[config.mk]
export PLATFORM = ihp-sg13g2
export DESIGN_NAME = picoctrl_core
export DESIGN_NICKNAME = d
export VERILOG_FILES = /design/src/rtl/picoctrl_pkg.sv /design/src/rtl/picoctrl_cond_sync.sv /design/src/rtl/picoctrl_core.sv
export SDC_FILE = /design/constraint.sdc
export NUM_CORES = 1
export LEC_CHECK = 0
export BUFFER_PORTS_ARGS = -buffer_cell sg13g2_buf_2
export CORE_MARGIN = 35
export CORE_UTILIZATION = 50
export DETAILED_ROUTE_END_ITERATION = 10
export PLACE_DENSITY = 0.87
export SYNTH_ARGS = -nofsm -noshare
export SYNTH_HDL_FRONTEND = slang
export SYNTH_SLANG_ARGS = --single-unit
[constraint.sdc]
create_clock -name clk -period 1.7 [get_ports clk]
set_clock_uncertainty 0.05 [all_clocks]
set_input_delay 0.17 -clock clk [delete_from_list [all_inputs] [get_ports clk]]
set_output_delay 0.17 -clock clk [all_outputs]
set_load 0.01 [all_outputs]
[src/rtl/picoctrl_pkg.sv]
// Shared encodings for the PicoCtrl sequencer: instruction fields, action codes,
// state encoding and a decode helper used by the core and the ROM opcode include.
package picoctrl_pkg;

    localparam int INSTR_W      = 16;
    localparam int N_REGS       = 4;

    localparam int COND_SEL_MSB = 15;
    localparam int COND_SEL_LSB = 13;
    localparam int COND_POL_BIT = 12;
    localparam int ACT_MSB      = 11;
    localparam int ACT_LSB      = 10;
    localparam int REG_MSB      = 9;
    localparam int REG_LSB      = 8;
    localparam int DATA_MSB     = 7;
    localparam int DATA_LSB     = 0;

    typedef enum logic [1:0] {
        ACT_NOP   = 2'b00,
        ACT_WRITE = 2'b01,
        ACT_JUMP  = 2'b10,
        ACT_HALT  = 2'b11
    } action_e;

    typedef enum logic {
        ST_RUN  = 1'b0,
        ST_HALT = 1'b1
    } state_e;

    // {cond_sel, cond_pol}: c0 is tied low, so selecting it with polarity 0 always holds
    localparam logic [3:0] COND_ALWAYS = 4'b0000;

    typedef struct packed {
        logic [2:0] cond_sel;
        logic       cond_pol;
        action_e    action;
        logic [1:0] reg_sel;
        logic [7:0] data;
    } instr_t;

    function automatic instr_t decode_instr(input logic [INSTR_W-1:0] word);
        instr_t d;
        d.cond_sel = word[COND_SEL_MSB:COND_SEL_LSB];
        d.cond_pol = word[COND_POL_BIT];
        d.action   = action_e'(word[ACT_MSB:ACT_LSB]);
        d.reg_sel  = word[REG_MSB:REG_LSB];
        d.data     = word[DATA_MSB:DATA_LSB];
        return d;
    endfunction

endpackage

[src/rtl/picoctrl_cond_sync.sv]
// Two-flop synchronizer for the external condition inputs (used only when
// PICOCTRL_COND_SYNC_EN is defined).
module picoctrl_cond_sync #(
    parameter int W = 8
) (
    input  logic         clk,
    input  logic         reset,
    input  logic [W-1:0] d,
    output logic [W-1:0] q
);

    logic [W-1:0] meta_r;
    logic [W-1:0] sync_r;

    // Two-stage capture of asynchronous condition levels
    always_ff @(posedge clk or posedge reset) begin
        if (reset) begin
            meta_r <= {W{1'b0}};
            sync_r <= {W{1'b0}};
        end else begin
            meta_r <= d;
            sync_r <= meta_r;
        end
    end

    assign q = sync_r;

endmodule

[src/rtl/picoctrl_core.sv]
// PicoCtrl execution core: fetch from ROM, evaluate condition, write/jump/halt.
// Optional macro PICOCTRL_COND_SYNC_EN adds a 2-flop synchronizer on cond_in.
module picoctrl_core
    import picoctrl_pkg::*;
#(
    parameter int ADDR_W = 5,
    parameter int DATA_W = 8,
    parameter int N_COND = 8
) (
    input  logic                  clk,
    input  logic                  reset,
    output logic [ADDR_W-1:0]     rom_addr,
    input  logic [INSTR_W-1:0]    rom_data,
    input  logic [N_COND-1:0]     cond_in,
    input  logic                  ce,
    input  logic                  start,
    output logic [4*DATA_W-1:0]   reg_out,
    output logic [3:0]            reg_wr,
    output logic                  halted
);

    localparam logic [N_COND-1:0] COND_MASK = {{(N_COND-1){1'b1}}, 1'b0};

    logic [ADDR_W-1:0]              pc_r;
    state_e                         state_r;
    logic [N_REGS-1:0][DATA_W-1:0]  regs_r;
    logic [N_REGS-1:0]              reg_wr_r;
    logic                           halted_r;

    logic [N_COND-1:0]              cond_raw_s;
    logic [N_COND-1:0]              cond_s;
    instr_t                         instr_s;
    logic                           take_s;
    logic [ADDR_W-1:0]              pc_inc_s;
    logic [ADDR_W-1:0]              next_pc_s;
    state_e                         next_state_s;
    logic [N_REGS-1:0]              wr_strobe_s;

    assign cond_raw_s = cond_in & COND_MASK;

`ifdef PICOCTRL_COND_SYNC_EN
    picoctrl_cond_sync #(
        .W (N_COND)
    ) u_cond_sync (
        .clk   (clk),
        .reset (reset),
        .d     (cond_raw_s),
        .q     (cond_s)
    );
`else
    assign cond_s = cond_raw_s;
`endif

    assign instr_s  = decode_instr(rom_data);
    assign take_s   = (cond_s[instr_s.cond_sel] == instr_s.cond_pol);
    assign pc_inc_s = pc_r + {{(ADDR_W-1){1'b0}}, 1'b1};

    // Next PC, next state and write strobe for the instruction at PC
    always_comb begin
        next_pc_s    = pc_r;
        next_state_s = state_r;
        wr_strobe_s  = 4'b0000;
        case (state_r)
            ST_RUN: begin
                if (ce) begin
                    next_pc_s = pc_inc_s;
                    case (instr_s.action)
                        ACT_WRITE: begin
                            if (take_s) begin
                                wr_strobe_s[instr_s.reg_sel] = 1'b1;
                            end else begin
                                wr_strobe_s = 4'b0000;
                            end
                        end
                        ACT_JUMP: begin
                            if (take_s) begin
                                next_pc_s = instr_s.data[ADDR_W-1:0];
                            end else begin
                                next_pc_s = pc_inc_s;
                            end
                        end
                        ACT_HALT: begin
                            // A taken halt parks PC on the halt instruction itself
                            if (take_s) begin
                                next_pc_s    = pc_r;
                                next_state_s = ST_HALT;
                            end else begin
                                next_state_s = ST_RUN;
                            end
                        end
                        ACT_NOP: begin
                            next_pc_s = pc_inc_s;
                        end
                        default: begin
                            next_pc_s = pc_inc_s;
                        end
                    endcase
                end else begin
                    next_pc_s = pc_r;
                end
            end
            ST_HALT: begin
                if (ce && start) begin
                    next_pc_s    = {ADDR_W{1'b0}};
                    next_state_s = ST_RUN;
                end else begin
                    next_pc_s    = pc_r;
                end
            end
            default: begin
                next_pc_s    = {ADDR_W{1'b0}};
                next_state_s = ST_RUN;
            end
        endcase
    end

    // Sequencer state: PC, FSM state, halted flag and write strobes
    always_ff @(posedge clk or posedge reset) begin
        if (reset) begin
            pc_r     <= {ADDR_W{1'b0}};
            state_r  <= ST_RUN;
            halted_r <= 1'b0;
            reg_wr_r <= 4'b0000;
        end else begin
            pc_r     <= next_pc_s;
            state_r  <= next_state_s;
            halted_r <= (next_state_s == ST_HALT);
            reg_wr_r <= wr_strobe_s;
        end
    end

    // Output registers, loaded only on a taken write
    always_ff @(posedge clk or posedge reset) begin
        if (reset) begin
            regs_r <= {(N_REGS*DATA_W){1'b0}};
        end else begin
            for (int i = 0; i < N_REGS; i++) begin
                if (wr_strobe_s[i]) begin
                    regs_r[i] <= instr_s.data[DATA_W-1:0];
                end
            end
        end
    end

    assign rom_addr = pc_r;
    assign reg_out  = regs_r;
    assign reg_wr   = reg_wr_r;
    assign halted   = halted_r;

endmodule
; Word-level counts from Yosys, hierarchy flattened
; Cells that the tools add are included.
[classes]
n_addsub = 1
magnitude_cmp = 3
n_bitwise = 1
n_eq_ne = 7
mux = 19
reduce_logical = 3
[ops]
columns = cell, count
row1 = $mux W5, 4
row2 = $pmux W5 S2, 2
row3 = $mux W4, 4
row4 = $mux W1, 6
row5 = $add A5 B1 Y5 const B, 1
row6 = $eq A2 B2 Y1 const B, 2
row7 = $lt A3 B4 Y1 const B, 1
row8 = $bmux W1 S3, 1
row9 = $lt A2 B3 Y1 const B, 1
row10 = $ne A3 B3 Y1 const B, 1
row11 = $reduce_and A3 Y1, 1
row12 = $demux W1 S2, 1
row13 = $eq A2 B1 Y1 const B, 1
row14 = $ge A2 B1 Y1 const B, 1
row15 = $logic_and A1 B1 Y1, 2
row16 = $ne A2 B1 Y1 const B, 1
row17 = $ne A2 B2 Y1 const B, 1
row18 = $pmux W1 S2, 1
row19 = $eq A1 B1 Y1, 1
row20 = $not A1 Y1, 1
[totals]
reg_bits = 42
in_bits = 28
output_inout_bits = 42

; Longest topological paths before layout
; Gate-level depths: netlist (run 1).
[depth]
word_depth = 8
depth_mapped = 8
ltp_nobuf = 7

; Least setup slack after synthesis (run 1)
; Ideal clock, no wire load.
[synth_path]
kind = input to register
from = in rom_data[14]
to = reg regs_r (netlist bit reg_out[0])
setup_time_ps = 122
path_stages = 8
arrival_time_ps = 1189
path_slack_ps = 340
cell_sequence = mux2_1 -> nand2_1 -> a221oi_1 -> xnor2_1 -> and3_1 -> and2_1 -> buf_8 -> mux2_1
[synth_between]
elab_chain_len = 7
[synth_rtl]
columns = element, line_no
row1 = from (decl), picoctrl_core.sv:13  ; input logic [INSTR_W-1:0] rom_data,
row2 = $bmux W1 S3, picoctrl_core.sv:55  ; assign take_s = (cond_s[instr_s.cond_sel] == instr_s.cond_pol);
row3 = $mux W1 (not written as such), picoctrl_core.sv:55
row4 = $eq A1 B1 Y1, picoctrl_core.sv:55
row5 = $mux W4, picoctrl_core.sv:69  ; if (take_s) begin
row6 = $mux W4, picoctrl_core.sv:67  ; case (instr_s.action)
row7 = $mux W4, picoctrl_core.sv:65  ; if (ce) begin
row8 = $mux W4, picoctrl_core.sv:63  ; case (state_r)
row9 = via wr_strobe_s[0], picoctrl_core.sv:37  ; logic [N_REGS-1:0] wr_strobe_s;
row10 = to (signal assigned), picoctrl_core.sv:135  ; regs_r <= {(N_REGS*DATA_W){1'b0}};
row11 = "to (signal, indexed assignment)", picoctrl_core.sv:139  ; regs_r[i] <= instr_s.data[DATA_W-1:0];
row12 = to (decl), picoctrl_core.sv:26  ; logic [N_REGS-1:0][DATA_W-1:0] regs_r;
; The timed path passes the listed nets, and every way through them passes these cells. The select of a mux whose other input is x is not followed.
; A chain may end at the register's enable or synchronous reset.

; Final worst setup path (run 1)
[layout_path]
from = in rom_data[14]
to = reg regs_r (netlist bit reg_out[6])
[layout_between]
elab_chain_len = 7
[layout_rtl]
columns = element, line_no
row1 = $bmux W1 S3, picoctrl_core.sv:55
row2 = $mux W1 (not written as such), picoctrl_core.sv:55
row3 = $eq A1 B1 Y1, picoctrl_core.sv:55
row4 = $mux W4, picoctrl_core.sv:69
row5 = $mux W4, picoctrl_core.sv:67
row6 = $mux W4, picoctrl_core.sv:65
row7 = $mux W4, picoctrl_core.sv:63
; No other way between the ends. The select of a mux whose other input is x is not followed.

==> flow_summary.toml, run 1 <==
[cts]
cts_made_buffers = 9
htree_num_levels = 3
clk_path_buf_depth = 2
clk_pin_slew_worst_paths_ns = 0.04
clock-root-buffer = "buf_4"
cts.sink_count = 42
cts-resized-gates = 0
clock_latency_ns = 0.22
post-cts-setup-buffers = 0
cts_tree = "done"
cts_hold_buf = 0

[worst_setup_path]
cp_max_fo = 7
rr_endpoint = "reg_out[6]"
ff2ff_setup_slack_ns = 0.37
crit_start = "rom_data[14]"
startpoint_type = "primary input"
r2r_start = "halted"
end_kind = "flip-flop"
worstSetupEndpoint = "reg_out[6]"
required_ns = 1.75
rr_worst_depth = 7
crit_arrival_ns = 1.39
critPathKind = "in2reg"

[global_route]
antenna_found_initial = 0
metal3_usage = 0.08602
grt_max_degree = 9
grtUsagemetal2 = 0.08994
groute.usage.overall = 0.04400
overflow = 0
grt_busiest_layer = "Metal2"
use_metal4 = 0
grt_pass1_vias = 1478
grt_first_pass_wirelength_um = 11000

[placed_design]
routabilityCongestion = 0.5633
placedCellCount = 229
io_buffers = 68
place_hpwl_um = 6427
post-place-ws_ns = 0.1289
placed_area_sq_um = 4081

[yosys]
syn_nets = 178
yosysMostFrequentCell = "dfrbpq_1"
synth.largest_area_cell = "dfrbpq_1"
ys.warnings.count = 1
ys_types = 23
synth_flop_cell = "dfrbpq_1"
syn_inst = 150
syn_area_sq_um = 3397
postSynthAreaPerCell_sq_um = 22.64
postSynthRegisterBits = 42
ys_seq_area_frac = 0.6058
ys_top_cells_by_area = "dfrbpq_1 61%, mux2_1 19%, o21ai_1 2.4%"
synth_top_area_share = 0.6058
synth_common_cells = "42 x dfrbpq_1, 35 x mux2_1, 11 x inv_1, 10 x nand2_1, 9 x o21ai_1"

[layout]
drive_above_1_share = 0.3320
finalNetCount = 268
n_antenna_cell = 0
area_growth_pct = 24.95
instances_no_fill = 244
fin_area_sq_um = 4244
nFillCells = 311
regArea_sq_um = 2058
multi_input_area_sq_um = 1194

[worst_hold_path]
min_path_type = "in2reg"

[detailed_routing]
via_per_inst = 5.500
firstDrtPassIters = 4
drc = 0
vias = 1342
drtIter0Drc = 66
wl_per_cell_um = 30.95
antenna_left = 0
routed_wl_um = 7553

[power]
peakVddDrop_mv = 2.802
power_density_nw_per_um2 = 614.4
p_leak_nw = 172.6

[timing]
timing.hold.ws_ns = 0.1123
timing.final.ws_setup_ns = 0.3611
setup_tns_ns = 0
hold_viol_final = 0
slew_headroom = 0.9145
fin_crit_ns = 1.339
tightest_slew_ns = 0.2143
drv_fanout = 0
setup_violations = 0
grt_setup_unrepaired = "false"
period_share = 0.7876
final-max-slew-violation-count = 0
clock.fmax_mhz = 746.9

[floorplan]
floorplan.die.width_um = 152.4
dieArea_sq_um = 23230
die_h_um = 152.4
placementRows = 21
coreArea_sq_um = 6516
start_util = 0.5213
io_pins = 70
n_tap_cell = 0

[status]
status = "completed"

[job]
maxCapViolations = 0
[power breakdown]
group	internal (mW)	switching (mW)
Sequential	1.64	0.0820
Clock	0.205	0.213
Combinational	0.258	0.215
[routing by layer]
metal,wire length [um],vias to the layer above
Metal5,0,-
Metal1,-,738
Metal2,3376,590
Metal4,87,0
Metal3,4089,14
[layout make-up]
type                    count  area share
multi-input cells          92      0.2813
repair buffers             84      0.1813
flip-flops and latches     42      0.4848
clock inverters             6    0.007696
clock buffers               9     0.03078
inverters                  11     0.01411
[kinds of logic (layout without fill, tap and decap cells)]
| group | count (synthesis) | after routing | share of synthesized area |
|---|---|---|---|
| simple gates | 38 | 38 | 0.1063 |
| compound gates | 18 | 18 | 0.05395 |
| mux | 35 | 35 | 0.1870 |
| flops | 42 | 42 | 0.6058 |
| buf+inv | 16 | 110 | 0.04274 |
| xor+xnor | 1 | 1 | 0.004274 |
[worst max-delay path: stages]
cell	delay, ns
buf_2	0.08
mux2_1	0.13
nand2_1	0.06
a221oi_1	0.20
xnor2_1	0.17
and3_1	0.17
and2_1	0.15
buf_8	0.11
mux2_1	0.16
[placed cells by master, fill, tap and decap left out, drive strengths merged]
cell	netlist	final
nor2b	3	3
nand4	2	2
nand3	2	2
a21oi	4	4
and2	3	3
dfrbpq	42	42
nor3	2	2
a221oi	1	1
nand2b	7	7
nand2	10	10
and3	2	2
o21ai	9	9
nand3b	2	2
a21o	4	4
buf	5	93
or2	2	2
and4	1	1
mux2	35	35
inv	11	17
xnor2	1	1
or4	2	2
[per-stage QoR]
step / total power, mW / util
final: 2.607 / 0.6514
after global routing: 2.729 / 0.6514
after CTS: 2.639 / 0.6514
after detailed placement: 2.225 / 0.6263
after global placement: 2.207 / 0.6263
after floorplan: 1.943 / -
[worst min path at each step]
| stage | depth (start not counted) | from | endpoint | slack (ns) |
|---|---|---|---|---|
| floorplan | 1 | rom_data[0] | reg_out[0] | 0.25 |
| global placement | 1 | reg_out[1] | reg_out[1] | 0.26 |
| detailed placement | 1 | reg_out[30] | reg_out[30] | 0.26 |
| CTS | 2 | rom_data[5] | reg_out[5] | 0.10 |
| global route | 2 | rom_data[5] | reg_out[5] | 0.09 |
| finish | 2 | rom_data[5] | reg_out[5] | 0.11 |
[state kept, by name, indices dropped and copies added (netlist names)]
signal	cells
rom_addr	5
halted	1
reg_out	32
reg_wr	4
Note: power is estimated with default switching activity, not from simulation.
==> run 2, diff against run 1 <==
- clock period: 1.7 -> 1.4 ns (I/O delays scaled with it)
==> run 2 against run 1 <==
Net effect:
- non-clock buffer count rose by 9
- final cell count rose by 3.7%
- via count barely moved
- core utilization rose by 1.5 points
- count of clock-buffer cells in the layout did not move
- routed wire length rose by 0.41%
- setup slack got worse by 0.23 ns
- combinational power rose by 24%
- hold slack got worse by 0.037 ns
- register-to-register slack got worse by 0.18 ns
- global-route usage barely moved
- sequential power rose by 22%
- critical path type unchanged
==> flow_summary.toml, run 2 (synthesis gave the netlist of run 1 again) <==
[cts]
clk_pin_slew_worst_paths_ns = 0.04
cts_tree = "done"
cts-resized-gates = 0
post-cts-setup-buffers = 0
htree_num_levels = 3
cts_hold_buf = 0
cts.sink_count = 42
clock-root-buffer = "buf_4"
clock_latency_ns = 0.23
clk_path_buf_depth = 2
cts_made_buffers = 9

[timing]
slew_headroom = 0.9090
clock.fmax_mhz = 789.4
final-max-slew-violation-count = 0
timing.hold.ws_ns = 0.07499
timing.final.ws_setup_ns = 0.1331
hold_viol_final = 0
tightest_slew_ns = 0.2283
setup_tns_ns = 0
drv_fanout = 0
period_share = 0.9049
fin_crit_ns = 1.267
setup_violations = 0
grt_setup_unrepaired = "false"

[floorplan]
start_util = 0.5213
floorplan.die.width_um = 152.4
placementRows = 21
die_h_um = 152.4
n_tap_cell = 0
coreArea_sq_um = 6516
dieArea_sq_um = 23230
io_pins = 70

[worst_setup_path]
crit_arrival_ns = 1.32
critPathKind = "in2reg"
startpoint_type = "primary input"
r2r_start = "halted"
required_ns = 1.46
path_cells = "buf_2 > nand3b_1 > nor2b_1 > a221oi_1 > xnor2_1 > and3_1 > and2_1 > buf_8 > mux2_1"
worst-path-buf-inv = 2
cp_max_fo = 7
critPathTopFamily = "simple AND/OR/NAND/NOR gates"
slowest_stage = "a221oi_1"
crit_start = "rom_data[15]"
max_stage_delay_ns = 0.21
end_kind = "flip-flop"

[global_route]
grt_pass1_vias = 1475
grt_max_degree = 9
antenna_found_initial = 0
overflow = 0
groute.usage.overall = 0.04380
grt_first_pass_wirelength_um = 10810

[power]
peakVddDrop_mv = 2.157
power_density_nw_per_um2 = 733.3
p_leak_nw = 163.4
p_total_mw = 3.184

[detailed_routing]
via_per_inst = 5.308
antenna_left = 0
wl_per_cell_um = 29.98
vias = 1343
drc = 0
drtIter0Drc = 54
firstDrtPassIters = 4
routed_wl_um = 7584

[layout]
most-common-layout-cells = "72 x buf_2, 42 x dfrbpq_1, 35 x mux2_1, 17 x inv_1, 15 x buf_1"
fin_area_sq_um = 4342
largest_reg_flops = 32
n_antenna_cell = 0
area_growth_pct = 27.83
utilization = 0.6664
drive_above_1_share = 0.3439
layout_commonest_cell = "buf_2"
regArea_sq_um = 2058
finalNetCount = 277
multi_input_area_sq_um = 1194
instances_no_fill = 253
nFillCells = 323

[worst_hold_path]
min_path_type = "in2reg"
hold_start = "rom_data[5]"

[placed_design]
routabilityCongestion = 0.5696
post-place-ws_ns = -0.1050
placed_area_sq_um = 4179
place_hpwl_um = 6419
io_buffers = 68
placedCellCount = 238

[status]
status = "completed"

[job]
maxCapViolations = 0
-- run 2: changes by cell type in the layout (fill, tap and decap cells not counted), sizes merged --
cell / delta
buf: +9
-- run 2: metal layers --
| metal | routed length (um) | track usage | part of all wire |
|---|---|---|---|
| Metal2 | 3548 | 0.09144 | 0.47 |
| Metal3 | 4015 | 0.08410 | 0.53 |
| Metal4 | 20 | 0 | 0.0026 |
| Metal5 | 0 | 0 | 0 |
-- run 2: area by class of cell --
class | count | area share
Clock buffer | 9 | 0.03009
Clock inverter | 6 | 0.007522
Inverter | 11 | 0.01379
Multi-Input combinational cell | 92 | 0.2750
Sequential cell | 42 | 0.4739
Timing Repair Buffer | 93 | 0.1997
-- run 2: path summary, 6_finish.rpt --
check	slack, ns	depth (start not counted)	to
max	0.13	9	reg_out[6]
min	0.07	2	reg_out[29]
max reg2reg	0.19	7	reg_out[6]
min reg2reg	0.27	1	reg_out[28]
max in group asynchronous	0.70	4	reg_out[5]
min in group asynchronous	0.18	2	reg_out[16]
-- run 2: report_power, final --
group / switching (mW) / internal (mW)
clock: 0.264 / 0.249
sequential: 0.100 / 1.99
combinational: 0.265 / 0.320
==> run 3, diff against run 2 <==
- SETUP_SLACK_MARGIN: unset -> 0.2
==> run 3 against run 2 <==
Net effect:
- setup slack better by 0.054 ns
- final cell count grew 0.40%
- routed wire length is 3.1% higher
- via count grew 4.4%
- maximum frequency grew 4.5%
- largest cell class unchanged
- combinational power grew 3.9%
- global-route usage barely moved
- register-to-register slack improved by 0.07 ns
- count of clock-buffer cells in the layout unchanged
- clock power down 1%
- die area did not move
- highest routed layer unchanged
- total power rose by 0.60%
- critical path type unchanged
==> flow_summary.toml, run 3 (synthesis gave the netlist of run 1 again) <==
[cts]
clock_latency_ns = 0.23
clock-root-buffer = "buf_4"
cts_made_buffers = 9
clk_path_buf_depth = 2
cts.sink_count = 42
cts_hold_buf = 0
clk_pin_slew_worst_paths_ns = 0.04
htree_num_levels = 3
cts_tree = "done"

[job]
maxCapViolations = 0

[power]
p_leak_nw = 161.1
peakVddDrop_mv = 2.441
p_total_mw = 3.203
power_density_nw_per_um2 = 715.8

[layout]
nFillCells = 301
most-common-layout-cells = "73 x buf_2, 42 x dfrbpq_1, 34 x mux2_1, 17 x inv_1"
area_growth_pct = 31.73
multi_input_area_sq_um = 1216
layout_commonest_cell = "buf_2"
regArea_sq_um = 2058
finalNetCount = 278
drive_above_1_share = 0.3780
fin_area_sq_um = 4474
largest_reg_flops = 32
n_antenna_cell = 0

[floorplan]
floorplan.die.width_um = 152.4
n_tap_cell = 0
coreArea_sq_um = 6516
placementRows = 21
die_h_um = 152.4
io_pins = 70
start_util = 0.5213
dieArea_sq_um = 23230

[placed_design]
routabilityCongestion = 0.5729
io_buffers = 68
place_hpwl_um = 6389
placed_area_sq_um = 4200

[timing]
clock.fmax_mhz = 824.5
setup_violations = 0
fin_crit_ns = 1.213
final-max-slew-violation-count = 0
period_share = 0.8663
slew_headroom = 0.9073
drv_fanout = 0
hold_viol_final = 0
tightest_slew_ns = 0.2325
grt_setup_unrepaired = "true"

[worst_hold_path]
hold_depth = 2
min_path_type = "in2reg"

[detailed_routing]
firstDrtPassIters = 4
antenna_left = 0
via_per_inst = 5.520
drc = 0
wl_per_cell_um = 30.77
vias = 1402
drtIter0Drc = 56
routed_wl_um = 7816

[global_route]
groute.usage.overall = 0.04421
grt_pass1_vias = 1512
overflow = 0
antenna_found_initial = 0
grt_max_degree = 9
grt_first_pass_wirelength_um = 10960

[worst_setup_path]
worstSetupEndpoint = "reg_out[22]"
rr_endpoint = "reg_out[22]"
required_ns = 1.46
end_kind = "flip-flop"
rr_worst_depth = 7
cp_max_fo = 5
crit_arrival_ns = 1.27
r2r_start = "halted"
startpoint_type = "primary input"
ff2ff_setup_slack_ns = 0.26
crit_start = "rom_data[14]"
critPathKind = "in2reg"

[status]
status = "completed"
[run 3: changes by cell type in the layout (fill, tap and decap cells not counted), sizes merged]
cell / delta
buf: +1
[run 3: area by class of cell]
type	instances	area share
inverters	11	0.01338
repair buffers	94	0.2186
flip-flops and latches	42	0.4599
clock inverters	6	0.007299
clock buffers	9	0.02920
multi-input cells	92	0.2717
[run 3: what timing repair did]
item	in CTS	in global routing
resized for setup	4	7
setup buffers	1	1
pin swaps	3	4
setup endpoints to repair	34	37
[run 3: how the worst min path moves through the flow]
stage	start	end	slack (ns)
6_report	rom_data[7]	reg_out[7]	0.07
5_1_grt	rom_data[7]	reg_out[15]	0.05
4_1_cts	rom_data[7]	reg_out[7]	0.07
3_5_place_dp	reg_out[27]	reg_out[27]	0.26
3_3_place_gp	reg_out[2]	reg_out[2]	0.26
2_1_floorplan	rom_data[0]	reg_out[0]	0.22
[run 3: stage by stage]
stage	utilization	setup TNS, ns	hold slack, ns	setup WS, ns	instances
final	0.6867	0	0.07286	0.1872	254
after detailed placement	0.6447	-0.9817	0.2592	-0.06301	237
after CTS	0.6770	0	0.06557	0.2005	253
after global placement	0.6447	-0.4578	0.2582	-0.04791	237
after global routing	0.6867	0	0.05399	0.1342	254
after floorplan	-	0	0.2191	0.07284	150
[run 3: critical path, stage by stage]
cell and delay (ns):
buf_16 0.06, mux2_1 0.13, nand2_1 0.05, a221oi_1 0.19, xnor2_1 0.18, nand3_1 0.13, nand2b_2 0.16, buf_4 0.11
mux2_1 0.13
[run 3: report_power, final]
part           total [mW]  internal [mW]  switching, mW
Combinational       0.608          0.338          0.270
Clock               0.507          0.249          0.258
Sequential           2.09           1.99          0.102
Total                3.20           2.57          0.630
[run 3: metal layers]
| layer | track usage | vias to the layer above | wire length, um | part of all wire |
|---|---|---|---|---|
| Metal1 | - | 760 | - | - |
| Metal3 | 0.08410 | 16 | 4025 | 0.51 |
| Metal4 | 0 | 0 | 77 | 0.0099 |
| Metal5 | 0 | - | 0 | 0 |
| Metal2 | 0.09331 | 626 | 3713 | 0.48 |
